## src/rtl/bch_enroll_ctrl_pkg.sv

```systemverilog
// rtl/bch_enroll_ctrl_pkg.sv - shared state encodings and helpers for the BCH controllers
//
// Purpose: state type shared by the BCH enroll/decode sequencers, plus a
// constant-evaluable ceil-divide used to size the ECC word count.
package bch_enroll_ctrl_pkg;

    typedef enum logic [2:0] {
        S_IDLE    = 3'd0,
        S_EN_WAIT = 3'd1,
        S_FETCH   = 3'd2,
        S_START   = 3'd3,
        S_WAIT_WR = 3'd4,
        S_NEXT    = 3'd5,
        S_DONE    = 3'd6,
        S_ERR     = 3'd7
    } state_t;

    function automatic int ceil_div(input int a, input int b);
        return (a + b - 1) / b;
    endfunction

endpackage

```

## src/rtl/bch_timeout_cnt.sv

```systemverilog
// rtl/bch_timeout_cnt.sv - loadable down-counter with expire flag
//
// Purpose: watchdog counter. Load takes priority over counting; the count
// saturates at zero, where O_expired stays high until the next load.
// Ports:
//   I_clk, I_rst   clock, synchronous active-high reset
//   I_load         load I_load_val this cycle
//   I_en           count down by one when not loading
//   I_load_val     reload value
//   O_expired      count has reached zero
module bch_timeout_cnt #(
    parameter int C_WIDTH = 10
) (
    input  logic               I_clk,
    input  logic               I_rst,
    input  logic               I_load,
    input  logic               I_en,
    input  logic [C_WIDTH-1:0] I_load_val,
    output logic               O_expired
);

    logic [C_WIDTH-1:0] r_cnt;

    always_ff @(posedge I_clk) begin
        if (I_rst) begin
            r_cnt <= '0;
        end else if (I_load) begin
            r_cnt <= I_load_val;
        end else if (I_en && (r_cnt != '0)) begin
            r_cnt <= r_cnt - 1'b1;
        end
    end

    assign O_expired = (r_cnt == '0);

endmodule

```

## src/rtl/bch_enroll_ctrl.sv

```systemverilog
// rtl/bch_enroll_ctrl.sv - enrollment sequencer for the BCH encoder wrapper
//
// Purpose: fetches C_NUM_BLOCKS response words, starts the encoder wrapper
// once per block, waits for its ECC writes and steps the helper base address.
// Ports:
//   I_clk, I_rst          clock, synchronous active-high reset
//   I_go, I_abort         start (IDLE/ERR only) / return to IDLE
//   I_src_valid/_data     upstream response word, O_src_ready accepts it
//   O_enc_data/_start/_en/_base  encoder wrapper controls
//   I_enc_wen             wrapper helper-memory write strobe
//   O_busy/_done/_err     status to the top-level controller
//   O_blk_cnt             current block index
module bch_enroll_ctrl
    import bch_enroll_ctrl_pkg::*;
#(
    parameter int C_DATA_BITS     = 16,
    parameter int C_ECC_BITS      = 20,
    parameter int C_MEM_ADDR_SIZE = 10,
    parameter int C_MEM_DATA_SIZE = 8,
    parameter int C_NUM_BLOCKS    = 4,
    parameter int C_BASE_ADDR     = 16,
    parameter int C_TIMEOUT       = 1023
) (
    input  logic                       I_clk,
    input  logic                       I_rst,
    input  logic                       I_go,
    input  logic                       I_abort,
    input  logic                       I_src_valid,
    input  logic [C_DATA_BITS-1:0]     I_src_data,
    output logic                       O_src_ready,
    output logic [C_DATA_BITS-1:0]     O_enc_data,
    output logic                       O_enc_start,
    output logic                       O_enc_en,
    output logic [C_MEM_ADDR_SIZE-1:0] O_enc_base,
    input  logic                       I_enc_wen,
    output logic                       O_busy,
    output logic                       O_done,
    output logic                       O_err,
    output logic [7:0]                 O_blk_cnt
);

    localparam int LP_ECC_WORDS = ceil_div(C_ECC_BITS, C_MEM_DATA_SIZE);
    localparam int LP_TO_W      = $clog2(C_TIMEOUT + 1);

    localparam logic [LP_TO_W-1:0]         LP_TO_LOAD   = LP_TO_W'(C_TIMEOUT - 1);
    localparam logic [7:0]                 LP_WEN_LAST  = 8'(LP_ECC_WORDS - 1);
    localparam logic [7:0]                 LP_BLK_LAST  = 8'(C_NUM_BLOCKS - 1);
    localparam logic [C_MEM_ADDR_SIZE-1:0] LP_BASE      = C_MEM_ADDR_SIZE'(C_BASE_ADDR);
    localparam logic [C_MEM_ADDR_SIZE-1:0] LP_BASE_STEP = C_MEM_ADDR_SIZE'(LP_ECC_WORDS);

    state_t                     r_state;
    state_t                     w_next;
    logic                       r_hold;      // second cycle of EN_WAIT / START
    logic [7:0]                 r_wen_cnt;
    logic [7:0]                 r_blk_cnt;
    logic [C_MEM_ADDR_SIZE-1:0] r_base;
    logic [C_DATA_BITS-1:0]     r_data;
    logic                       r_err;

    logic w_hs;
    logic w_wen;
    logic w_last_wen;
    logic w_expired;
    logic w_to_load;
    logic w_to_en;

    // Expiry is measured from the last write (or from WAIT_WR entry): the
    // counter is held loaded outside WAIT_WR and reloaded on every strobe.
    assign w_to_load = (r_state != S_WAIT_WR) || I_enc_wen;
    assign w_to_en   = (r_state == S_WAIT_WR);

    bch_timeout_cnt #(
        .C_WIDTH (LP_TO_W)
    ) u_timeout (
        .I_clk      (I_clk),
        .I_rst      (I_rst),
        .I_load     (w_to_load),
        .I_en       (w_to_en),
        .I_load_val (LP_TO_LOAD),
        .O_expired  (w_expired)
    );

    always_comb begin
        w_next     = r_state;
        w_hs       = (r_state == S_FETCH) && I_src_valid;
        w_wen      = (r_state == S_WAIT_WR) && I_enc_wen;
        w_last_wen = w_wen && (r_wen_cnt == LP_WEN_LAST);
        case (r_state)
            S_IDLE, S_ERR: if (I_go) w_next = S_EN_WAIT;
            S_EN_WAIT:     if (r_hold) w_next = S_FETCH;
            S_FETCH:       if (w_hs) w_next = S_START;
            S_START:       if (r_hold) w_next = S_WAIT_WR;
            S_WAIT_WR: begin
                // A strobe in the expiry cycle wins over the timeout.
                if (w_last_wen) begin
                    w_next = S_NEXT;
                end else if (!w_wen && w_expired) begin
                    w_next = S_ERR;
                end
            end
            S_NEXT:        w_next = (r_blk_cnt == LP_BLK_LAST) ? S_DONE : S_FETCH;
            S_DONE:        w_next = S_IDLE;
            default:       w_next = S_IDLE;
        endcase
        if (I_abort) begin
            w_next = S_IDLE;
        end
    end

    always_ff @(posedge I_clk) begin
        if (I_rst) begin
            r_state   <= S_IDLE;
            r_hold    <= 1'b0;
            r_wen_cnt <= '0;
            r_blk_cnt <= '0;
            r_base    <= LP_BASE;
            r_data    <= '0;
            r_err     <= 1'b0;
        end else begin
            r_state <= w_next;
            r_hold  <= ((r_state == S_EN_WAIT) || (r_state == S_START)) && !r_hold && !I_abort;

            if (r_state != S_WAIT_WR) begin
                r_wen_cnt <= '0;
            end else if (w_wen) begin
                r_wen_cnt <= r_wen_cnt + 8'd1;
            end

            // The word is consumed on the handshake even if an abort lands
            // in the same cycle, so capture it regardless.
            if (w_hs) begin
                r_data <= I_src_data;
            end

            if (!I_abort) begin
                if (((r_state == S_IDLE) || (r_state == S_ERR)) && I_go) begin
                    r_blk_cnt <= '0;
                    r_base    <= LP_BASE;
                    r_err     <= 1'b0;
                end
                if (r_state == S_NEXT) begin
                    r_base <= r_base + LP_BASE_STEP;
                    if (r_blk_cnt != LP_BLK_LAST) begin
                        r_blk_cnt <= r_blk_cnt + 8'd1;
                    end
                end
                if (w_next == S_ERR) begin
                    r_err <= 1'b1;
                end
            end
        end
    end

    assign O_busy      = (r_state != S_IDLE) && (r_state != S_ERR);
    assign O_enc_en    = O_busy;
    assign O_src_ready = (r_state == S_FETCH);
    assign O_enc_start = (r_state == S_START);
    assign O_done      = (r_state == S_DONE);
    assign O_err       = r_err;
    assign O_enc_data  = r_data;
    assign O_enc_base  = r_base;
    assign O_blk_cnt   = r_blk_cnt;

endmodule

```

## config.mk

```make
export PLATFORM = asap7
export DESIGN_NAME = bch_enroll_ctrl
export DESIGN_NICKNAME = d
export VERILOG_FILES = /design/src/rtl/bch_enroll_ctrl_pkg.sv /design/src/rtl/bch_timeout_cnt.sv /design/src/rtl/bch_enroll_ctrl.sv
export SDC_FILE = /design/constraint.sdc
export NUM_CORES = 1
export LEC_CHECK = 0
export ABC_AREA = 1
export BUFFER_PORTS_ARGS = -buffer_cell BUFx2_ASAP7_75t_R
export CAP_MARGIN = 20
export CORE_AREA = 1.2 1.2 10.3 10.5
export CORNER = BC
export DETAILED_ROUTE_END_ITERATION = 8
export DIE_AREA = 0 0 11.5 11.7
export GPL_TIMING_DRIVEN = 0
export PLACE_DENSITY = 0.89
export SETUP_SLACK_MARGIN = 30.0
export SYNTH_ARGS = -nofsm -noshare
export SYNTH_HDL_FRONTEND = slang
export SYNTH_SLANG_ARGS = --single-unit
```

## constraint.sdc

```tcl
# times in ps, capacitances in fF
create_clock -name I_clk -period 450 [get_ports I_clk]
set_input_delay 112.5 -clock I_clk [delete_from_list [all_inputs] [get_ports I_clk]]
set_output_delay 112.5 -clock I_clk [all_outputs]
set_load 5 [all_outputs]
```

## asap7_excerpts/config.mk

```make
# Excerpt of asap7/config.mk
# The design's config.mk overrides what is set with ?=.
export DONT_USE_CELLS          = *x1p*_ASAP7* *xp*_ASAP7*
export DONT_USE_CELLS          += SDF* ICG*
export PLACE_DENSITY ?= 0.60
export MIN_ROUTING_LAYER       ?= M2
export MIN_CLK_ROUTING_LAYER   ?= M4
export MAX_ROUTING_LAYER       ?= M7
```

## asap7_excerpts/tech.lef

```lef
# Excerpt of asap7/lef/asap7_tech_1x_201209.lef
LAYER M1
  TYPE ROUTING ;
  DIRECTION VERTICAL ;
  PITCH 0.036 ;
  WIDTH 0.018 ;
END M1
LAYER M2
  TYPE ROUTING ;
  DIRECTION HORIZONTAL ;
  WIDTH 0.018 ;
  PITCH 0.045 0.036 ;
END M2
LAYER M3
  TYPE ROUTING ;
  DIRECTION VERTICAL ;
  PITCH 0.036 ;
  WIDTH 0.018 ;
END M3
LAYER M4
  TYPE ROUTING ;
  DIRECTION HORIZONTAL ;
  PITCH 0.048 ;
  WIDTH 0.024 ;
END M4
LAYER M5
  TYPE ROUTING ;
  DIRECTION VERTICAL ;
  PITCH 0.048 ;
  WIDTH 0.024 ;
END M5
LAYER M6
  TYPE ROUTING ;
  DIRECTION HORIZONTAL ;
  PITCH 0.064 ;
  WIDTH 0.032 ;
END M6
LAYER M7
  TYPE ROUTING ;
  DIRECTION VERTICAL ;
  PITCH 0.064 ;
  WIDTH 0.032 ;
  TYPE ROUTING ;
  DIRECTION VERTICAL ;
END M7
# Excerpt of asap7/lef/asap7sc7p5t_28_R_1x_220121a.lef
SITE asap7sc7p5t
  CLASS CORE ;
  SIZE 0.054 BY 0.270 ;
END asap7sc7p5t
```

## asap7_excerpts/setRC.tcl

```tcl
# Excerpt of asap7/setRC.tcl
# Resistance in kohm and capacitance in fF, per um of wire. Final timing uses extracted values instead.
set_layer_rc -layer M2 -resistance 4.62311E-02 -capacitance 1.84542E-01
set_layer_rc -layer M3 -resistance 3.63251E-02 -capacitance 1.53955E-01
set_layer_rc -layer M4 -resistance 2.03083E-02 -capacitance 1.89434E-01
set_layer_rc -layer M5 -resistance 1.93005E-02 -capacitance 1.71593E-01
set_layer_rc -layer M6 -resistance 1.18619E-02 -capacitance 1.76146E-01
set_layer_rc -layer M7 -resistance 1.25311E-02 -capacitance 1.47030E-01
set_wire_rc -signal -resistance 3.23151E-02 -capacitance 1.73323E-01
set_wire_rc -clock -resistance 5.13971E-02 -capacitance 1.44549E-01
```

## asap7_excerpts/cells.lib

```liberty
/* Excerpt of the cell library that the flow read, with its values unchanged. It holds, for a
   selection of cell families, the type with the most instances after synthesis of run 1. Some cells
   of the worst setup path after layout of run 1 are included. Some of that path's arcs have their
   delay table, in full. All files have the units and conditions of the first. Everything else is
   left out. */
/* asap7/lib/NLDM/asap7sc7p5t_INVBUF_RVT_FF_nldm_220122.lib.gz */
library (asap7sc7p5t_INVBUF_RVT_FF_nldm_211120) {
  delay_model : table_lookup;
  capacitive_load_unit (1,ff);
  leakage_power_unit : "1pW";
  time_unit : "1ps";
  voltage_unit : "1V";
  nom_temperature : 0;
  nom_voltage : 0.77;
  operating_conditions (PVT_0P77V_0C) {
    process : 1;
    temperature : 0;
    voltage : 0.77;
  }
  cell (INVx1_ASAP7_75t_R) {
    area : 0.04374;
    leakage_power () {
      value : 32.6162;
    }
    pin (Y) {
      direction : output;
      function : "!A";
    }
    pin (A) {
      direction : input;
      capacitance : 0.683716;
    }
  }
}
/* asap7/lib/NLDM/asap7sc7p5t_SIMPLE_RVT_FF_nldm_211120.lib.gz */
library (asap7sc7p5t_SIMPLE_RVT_FF_nldm_250407) {
  lu_table_template (delay_template_7x7) {
    variable_1 : input_net_transition;
    variable_2 : total_output_net_capacitance;
  }
  cell (AND2x4_ASAP7_75t_R) {
    area : 0.1458;
    pin (Y) {
      direction : output;
      function : "(A * B)";
      timing () {
        related_pin : "B";
        timing_sense : positive_unate;
        timing_type : combinational;
        cell_rise (delay_template_7x7) {
          index_1 ("5, 10, 20, 40, 80, 160, 320");
          index_2 ("2.88, 5.76, 11.52, 23.04, 46.08, 92.16, 184.32");
          values ( \
            "14.0492, 16.5452, 20.8609, 28.7808, 44.1583, 74.7182, 135.736", \
            "15.5063, 17.9984, 22.314, 30.2444, 45.6274, 76.1916, 137.231", \
            "18.0845, 20.5913, 24.9055, 32.8447, 48.2361, 78.8027, 139.829", \
            "21.4356, 23.9774, 28.3677, 36.4382, 51.8432, 82.4045, 143.436", \
            "25.8018, 28.368, 32.7724, 40.7737, 56.2754, 86.9663, 148", \
            "31.0228, 33.8, 38.2879, 46.2863, 61.7711, 92.3017, 153.415", \
            "36.722, 39.8837, 44.7788, 52.8986, 68.2832, 98.8478, 159.849" \
          );
        }
      }
    }
    pin (A) {
      direction : input;
      capacitance : 1.12829;
    }
    pin (B) {
      direction : input;
      capacitance : 1.0873;
    }
  }
  cell (NAND2x1_ASAP7_75t_R) {
    area : 0.08748;
    cell_leakage_power : 73.0228;
    leakage_power () {
      value : 73.0228;
    }
    pin (Y) {
      direction : output;
      function : "(!A) + (!B)";
    }
    pin (A) {
      direction : input;
      capacitance : 1.07898;
    }
    pin (B) {
      direction : input;
      capacitance : 1.08055;
    }
  }
  cell (NOR2x1_ASAP7_75t_R) {
    area : 0.08748;
    cell_leakage_power : 45.8729;
    leakage_power () {
      value : 45.8729;
    }
    pin (Y) {
      direction : output;
      function : "(!A * !B)";
    }
    pin (A) {
      direction : input;
      capacitance : 1.08944;
    }
    pin (B) {
      direction : input;
      capacitance : 1.10419;
    }
  }
}
/* asap7/lib/NLDM/asap7sc7p5t_SEQ_RVT_FF_nldm_220123.lib */
library (asap7sc7p5t_SEQ_RVT_FF_nldm_220123) {
  lu_table_template (delay_template_7x7) {
    variable_1 : input_net_transition;
    variable_2 : total_output_net_capacitance;
  }
  cell (DFFHQNx1_ASAP7_75t_R) {
    area : 0.2916;
    leakage_power () {
      value : 150.698;
    }
    pin (QN) {
      direction : output;
      function : "IQN";
      timing () {
        related_pin : "CLK";
        timing_sense : non_unate;
        timing_type : rising_edge;
        cell_fall (delay_template_7x7) {
          index_1 ("5, 10, 20, 40, 80, 160, 320");
          index_2 ("0.72, 1.44, 2.88, 5.76, 11.52, 23.04, 46.08");
          values ( \
            "32.221, 35.789, 41.5655, 50.4255, 65.2031, 92.4605, 145.878", \
            "33.746, 37.3171, 43.095, 51.954, 66.7169, 93.9906, 147.409", \
            "36.461, 40.0331, 45.8049, 54.6668, 69.46, 96.7046, 150.123", \
            "40.3932, 43.9543, 49.7248, 58.5865, 73.3693, 100.627, 154.045", \
            "45.564, 49.1282, 54.8955, 63.7651, 78.5317, 105.809, 159.231", \
            "52.3004, 55.8437, 61.6145, 70.4879, 85.2735, 112.537, 165.966", \
            "60.604, 64.1543, 69.9242, 78.7897, 93.5819, 120.861, 174.31" \
          );
        }
      }
    }
    pin (CLK) {
      direction : input;
      capacitance : 0.52201;
    }
    pin (D) {
      direction : input;
      capacitance : 0.62135;
    }
    ff (IQN,IQNN) {
      clocked_on : "CLK";
      next_state : "!D";
    }
  }
}
```

Use of the excerpt's cells after synthesis of run 1
Cells by type: DFFHQNx1 (number 57, total area 16.621 sq um); INVx1 (number 54, total area 2.362 sq um); NAND2x1 (number 52, total area 4.549 sq um); NOR2x1 (number 31, total area 2.712 sq um); AND2x4 (number 1, total area 0.146 sq um); types not in the excerpt (27) (number 165, total area 18.108 sq um); total (number 360, total area 44.498 sq um).

Worst setup path after layout of run 1, arc by arc
Extracted parasitics: loads include the wires, and delays are computed at the effective capacitance, not at the whole load.

Path kind: register to output. Clock arrival at the launching flip-flop: 43.7 ps.

Arcs: DFFHQNx1 (timing arc CLK->QN, transitions rise->fall, input wire delay 0.0 ps, input slew 21.4 ps, fanout 6, output load 7.55 fF, arc delay 59.2 ps, output arrival 102.8 ps); INVx4 (timing arc A->Y, transitions fall->rise, input wire delay 0.8 ps, input slew 48.8 ps, fanout 6, output load 5.25 fF, arc delay 15.3 ps, output arrival 118.8 ps); AND2x4 (timing arc B->Y, transitions rise->rise, input wire delay 0.5 ps, input slew 19.4 ps, fanout 4, output load 4.67 fF, arc delay 19.4 ps, output arrival 138.7 ps); NOR2x1 (timing arc B->Y, transitions rise->fall, input wire delay 0.2 ps, input slew 11.4 ps, fanout 2, output load 1.44 fF, arc delay 9.3 ps, output arrival 148.3 ps); BUFx2 (timing arc A->Y, transitions fall->fall, input wire delay 0.1 ps, input slew 14.1 ps, fanout 1, output load 0.65 fF, arc delay 15.1 ps, output arrival 163.5 ps); BUFx2 (timing arc A->Y, transitions fall->fall, input wire delay 0.0 ps, input slew 5.2 ps, fanout 1, output load 5.18 fF, arc delay 18.5 ps, output arrival 182.0 ps).

Arrival: 182.5 ps. Data required time: 337.5 ps. Slack: 155.0 ps.

==> results of run 1 <==
## path summary, 6_finish.rpt
check                 from             to  slack (ps)  cells after the start
max             r_state[2]       O_enc_en         155                      5
min          O_enc_base[5]  O_enc_base[5]          43                      1
max reg2reg   O_blk_cnt[0]   O_blk_cnt[6]         243                      9
min reg2reg  O_enc_base[5]  O_enc_base[5]          43                      1
## state kept, by name, summed over array words and instances (netlist names)
name and flops:
O_blk_cnt 8, O_enc_base 10, O_enc_data 16, O_err 1
r_hold 1, r_state 3, r_wen_cnt 8, u_timeout.r_cnt 10
## critical path, delay by kind of cell, from the launching register on
family                 cells  cell delay, ps
and+or+nand+nor            2              29
DFF                        1              59
buffers and inverters      3              49
## power by group
group          total (mW)  switching (mW)  internal (mW)
sequential          0.194         0.00263          0.191
combinational      0.0315          0.0179         0.0136
clock               0.193          0.0755          0.117
## synthesized netlist by cell type
cell      count  area (µm²)
NAND3x1      10        1.60
INVx4         1      0.0875
OA211x2      19        2.22
OR3x1         1      0.0875
INVx2         3       0.175
AND2x2       13        1.14
OR5x1         1       0.117
NAND2x1      52        4.55
NOR3x1        3       0.481
OR2x2         2       0.175
AOI22x1       1       0.146
XNOR2x2       1       0.160
DFFHQNx1     57        16.6
AND5x1        1       0.117
NOR2x1       31        2.71
INVx1        54        2.36
OR4x1         3       0.306
AND2x4        1       0.146
OAI22x1       2       0.292
OA21x2       15        1.53
XOR2x2        7        1.12
NAND2x2       2       0.292
AOI21x1      19        2.22
AND3x1       22        1.92
OAI21x1       6       0.700
OR3x2         1       0.102
BUFx6f        2       0.292
BUFx2         8       0.583
AO21x1       14        1.22
NOR2x2        3       0.437
AND4x1        4       0.408
AOI211x1      1       0.175
## logic make-up (layout without fill, tap and decap cells)
logic type,Yosys count,in the layout
compound gates,77,77
simple gates,150,150
flops,57,57
buf+inv,68,145
xor+xnor,8,8
## metrics by stage
stage,setup slack (ps),cells,area (µm²)
after floorplan,207,360,44.5
after global placement,177,487,50.9
after detailed placement,177,487,50.9
after CTS,154,503,53.1
after global routing,149,503,53.1
final,155,503,53.1
## area by class of cell
class	count	area share (%)
plain buffers	10	1.65
multi-input cells	235	45.9
clock buffers	15	3.98
flip-flops and latches	57	31.3
well taps	66	3.63
clock inverters	1	0.137
inverters	58	4.95
repair buffers	61	8.38
## per-layer routing
layer | vias up | global-route usage [%]
M6 | 0 | 0
M7 | - | 0
M3 | 167 | 14.1
M2 | 1695 | 17.2
M4 | 33 | 2.43
M1 | 1316 | -
M5 | 0 | 2.89
==> results.md, run 1 <==
- Outcome: finished, final reports clean
- Worst hold-check path type: reg -> reg
- Clk Latency, worst-skew pair: between 40 and 50 ps
- Detailed Routing Iterations Pass 1: 3
- Most frequent cells in the layout: BUFx2 (78), DFFHQNx1 (57), INVx1 (54)
- Compound-Gate Fraction of Synth Area: 19.1%
- Final core utilization: about two thirds
- Synthesized cell area: between 40 and 50 µm²
- Post-synth net total: between 300 and 400
- Max Buffers Root-to-Sink: 2
- GRT Total Usage: around 7.5%
- Vias per cell: between 6 and 7
- Post-CTS setup buffers: 0
- Slew Viols, Final: 0
- Routed via count: around 3200
- Synthesis-to-finish area growth: 19.2%
- M2 Wirelength: approximately 330 µm
- Maximum fanout along the worst path: 6
- Top sig layer: M5
- CTS resizes: 0
- Power per cell area: between 7000 and 8000 nW/µm²
- Final wirelength: approximately 800 µm
- Num ports: between 60 and 70
- PortBufs: 61
- Netlist cell types: 32
- WL per Instance: 1.60 µm
- Unrepaired setup endpoints after global routing: no
- Synthesized flop and latch total: 57
- Footprint of the multi-input gates: 24.4 µm²
- Final Cycle Share: ~66%
- Initial Utilization: a little under three fifths
- Synthesized netlist cell count: 360
- Total CTS buffers: 9
- Worst Path Class, Setup: reg -> out
- DRT antenna net count: 0
- Largest family of logic cells by synthesized area: simple AND/OR/NAND/NOR gates
- Syn_area_per_cell: ~0.12 µm²
- Fmax: 3390 MHz
- Setup TNS: 0 ps
- Die Span X: between 10 and 15 µm
- Setup Skew: between 3 and 4 ps
- First-pass GRT wire length: roughly 1.3 mm
- Layout cell share with drive strength beyond 1: 35.5%
- Most frequent CP cell: BUFx2
- Sequential-to-total area share from yosys stat: between 30% and 40%
- Hold_ws: ~43 ps
- GPL Wtd Cong: about 0.55
- Clk sinks: 57
- Design Power: 0.418 mW
- Final setup viols: 0
- H-tree Lvls: 3
- Cts hold-fix bufs: 0
- Pin count of the biggest net entering global routing: 11
- Clk slew on worst S/H paths: ~25 ps
- XOR/XNOR Fraction of Synth Area: under 10%
- Startpoint types: register
- Slew @ Worst Pin: approximately 54 ps
- CP endpoint kind: output port
- Adder-cell share of the synthesized area: 0%
- TritonCTS clock tree: done
- Register Area: between 15 and 20 µm²
- # DRC: 0
- Routed length on M4: 77 µm
- Leak pwr: ~34 nW
- Crit path DAT: about 180 ps
- Max IR drop VDD: between 2 and 2.5 mV
- Die outline area: ~130 µm²
- Cell Rows: 33
- M3 wire len: between 300 and 400 µm
- HPWL after detailed placement: roughly 620 µm
- Commonest non-fill, non-tap cell in the layout: BUFx2
- Fill cells: 396
- Required @ worst endpoint: 338 ps
- Synthesized-area fraction occupied by and/or/nand/nor cells: 32.8%
- Fin crit period: just under 300 ps
- Synth Warn #: 1
- Rel. slew slack: 83.1%
- Max-cap violation count: 0
- Total core area: 80.4 µm²
- Slowest-stage cell, CP: DFFHQNx1
- Slowest cell delay on critical path: roughly 59 ps
- GR Overflow Total: 0
- Die H: around 12 µm
- # diodes: 0
- Crit path cell chain: INVx4 > AND2x4 > NOR2x1 > BUFx2 > BUFx2
- CTS Root Cell: BUFx2
- Final hold vios: 0
- Vias in the first global route: 3059
- Layout net count: about 450
- Initial DRC count: 86
(Power assumes the default switching activity.)
==> run 2, diff against run 1 <==
Clock period 450 ps to 280 ps, I/O delays scaled along.
==> run 2 against run 1 <==
  * Design area rose by 1.5%
  * Total power rose by 61%
  * Hold slack barely moved
  * Via count rose by 1.7%
  * Die area did not move
  * Global-route usage did not move
  * Clock skew fell by 0.051 ps
  * Register-to-register slack got worse by 180 ps
  * Largest cell class unchanged
  * Highest routed layer unchanged
==> results.md, run 2 (synthesis results as in run 1) <==
- Outcome: finished, final reports clean
- Total core area: 80.4 µm² (unchanged)
- WL per Instance: 1.62 µm (+1.6%)
- Most frequent cells in the layout: BUFx2 (77), DFFHQNx1 (55), INVx1 (54)
- Pin count of the biggest net entering global routing: 11 (unchanged)
- Slew @ Worst Pin: 51.6 ps (-2.32 ps)
- Final Cycle Share: between 80 and 90%
- Final wirelength: 829 µm (+3.2%)
- Startpoint types: register
- Initial DRC count: 77 (-10%)
- Fin crit period: ~240 ps
- Layout cell share with drive strength beyond 1: 37.3% (+1.8 points)
- M2 Usage GRT: 17.2% (unchanged)
- Max Buffers Root-to-Sink: 2 (unchanged)
- Num ports: 62 (unchanged)
- Maximum fanout along the worst path: 5 (-1)
- CTS Root Cell: BUFx2
- Final hold vios: 0 (unchanged)
- # DRC: 0 (unchanged)
- TritonCTS clock tree: done
- Leak pwr: 35.3 nW (+3.6%)
- GR peak layer: M2
- Total CTS buffers: 9 (unchanged)
- Number of flip-flops in the largest register: 16 (unchanged)
- Fill cells: 384 (-3.0%)
- HPWL after detailed placement: 619 µm (unchanged)
- Fmax: slightly above 4000 MHz
- Rel. slew slack: 83.9% (+0.72 points)
- Cell count of the worst reg-to-reg path: 9 (unchanged)
- GR Util M3: 14.1% (unchanged)
- Die Span X: 11.5 µm (unchanged)
- CP endpoint kind: output port
- Slew Viols, Final: 0 (unchanged)
- Hold_ws: 42.8 ps (+0.0365 ps)
- Worst Path Class, Setup: reg -> out
- Layout net count: 462 (+1.8%)
- Setup TNS: 0 ps (unchanged)
- Max-cap violation count: 0 (unchanged)
- GR Overflow Total: 0 (unchanged)
- Setup Skew: 3.81 ps (-0.0507 ps)
- Vias per cell: 6.39 (about the same)
- DRT antenna net count: 0 (unchanged)
- # diodes: 0 (unchanged)
- Max IR drop VDD: 3.81 mV (+61%)
- First-pass GRT wire length: 1.34 mm (unchanged)
- Crit path DAT: 174 ps (-9 ps)
- Routed via count: 3265 (+1.7%)
- Vias in the first global route: 3059 (unchanged)
- Clk sinks: 57 (unchanged)
- H-tree Lvls: 3 (unchanged)
- Die outline area: 135 µm² (unchanged)
- Detailed Routing Iterations Pass 1: 6 (+3)
- Synthesis-to-finish area growth: 21.0%
- Cts hold-fix bufs: 0 (unchanged)
- Worst hold-check path type: reg -> reg
- Initial Utilization: 55.4% (unchanged)
- M4 GRT Util: 2.43% (unchanged)
- PortBufs: 61 (unchanged)
- Commonest non-fill, non-tap cell in the layout: BUFx2
- Clk slew on worst S/H paths: 25 ps (about the same)
- GRT Total Usage: 7.48% (unchanged)
- Power per cell area: 12500 nW/µm² (+59%)
- Register Area: 16.7 µm² (+0.18%)
- Clk Latency, worst-skew pair: 45 ps (about the same)
- Hold Path Depth: 1 (unchanged)
- GPL Wtd Cong: 0.547 (unchanged)
- Cell Rows: 33 (unchanged)
- Final setup viols: 0 (unchanged)
- Required @ worst endpoint: 210 ps (-128 ps)
- Unrepaired setup endpoints after global routing: no
- Footprint of the multi-input gates: 24.4 µm² (+0.24%)
- Die H: 11.7 µm (unchanged)
## run 2: changes by cell type in the layout (fill, tap and decap cells not counted)
cell | previous run | this run
NAND2x2 | 2 | 3
DFFHQNx1 | 57 | 55
BUFx3 | 0 | 9
NAND2x1 | 52 | 51
BUFx2 | 78 | 77
DFFHQNx2 | 0 | 2
## run 2: worst max-delay path, stage by stage (launching register included)
cell and delay [ps]:
DFFHQNx2 56, NOR2x1 15, AND2x4 17, NOR2x1 8, BUFx2 15, BUFx3 16
## run 2: worst paths after layout
path / start / end / slack (ps)
worst min register to register: O_enc_base[5] / O_enc_base[5] / 43
worst max register to register: r_state[1] / O_enc_base[5] / 65
worst min-delay path: O_enc_base[5] / O_enc_base[5] / 43
worst max-delay path: r_state[1] / O_enc_en / 36
## run 2: power by group
group          switching [mW]  total, mW  internal (mW)
Combinational          0.0295     0.0525         0.0230
Clock                   0.122      0.310          0.188
Sequential            0.00424      0.311          0.307
Total                   0.155      0.674          0.518
## run 2: per-layer routing
| metal | part of all wire (%) | vias to the layer above | wire length (µm) |
|---|---|---|---|
| M7 | 0 | - | 0 |
| M6 | 0 | 0 | 0 |
| M5 | 3.9 | 0 | 32 |
| M4 | 9.4 | 34 | 78 |
| M3 | 47 | 181 | 388 |
| M2 | 40 | 1718 | 329 |
| M1 | - | 1332 | - |
## run 2: per-stage QoR
step	util, %	setup WS, ps	cell area [µm²]	instances	total power, mW
after global placement	63.3	49.3	50.9	487	0.374
after floorplan	-	79.4	44.5	360	0.361
after global routing	67.0	29.4	53.9	511	0.687
after CTS	66.1	30.4	53.1	503	0.674
final	67.0	36.4	53.9	511	0.674
after detailed placement	63.3	49.6	50.9	487	0.374
## run 2: cell type report
class                           count  area share (%)
Inverter                           58            4.87
Timing Repair Buffer               69            9.58
Sequential cell                    57            30.9
Clock buffer                       15            3.93
Multi-Input combinational cell    235            45.4
Tap cell                           66            3.57
Buffer                             10            1.62
Clock inverter                      1           0.135
## run 2: repair_timing
item                       in CTS  in global routing
setup endpoints to repair       1                  1
setup buffers                   0                  8
resized for setup               2                  2
pin swaps                       0                  3
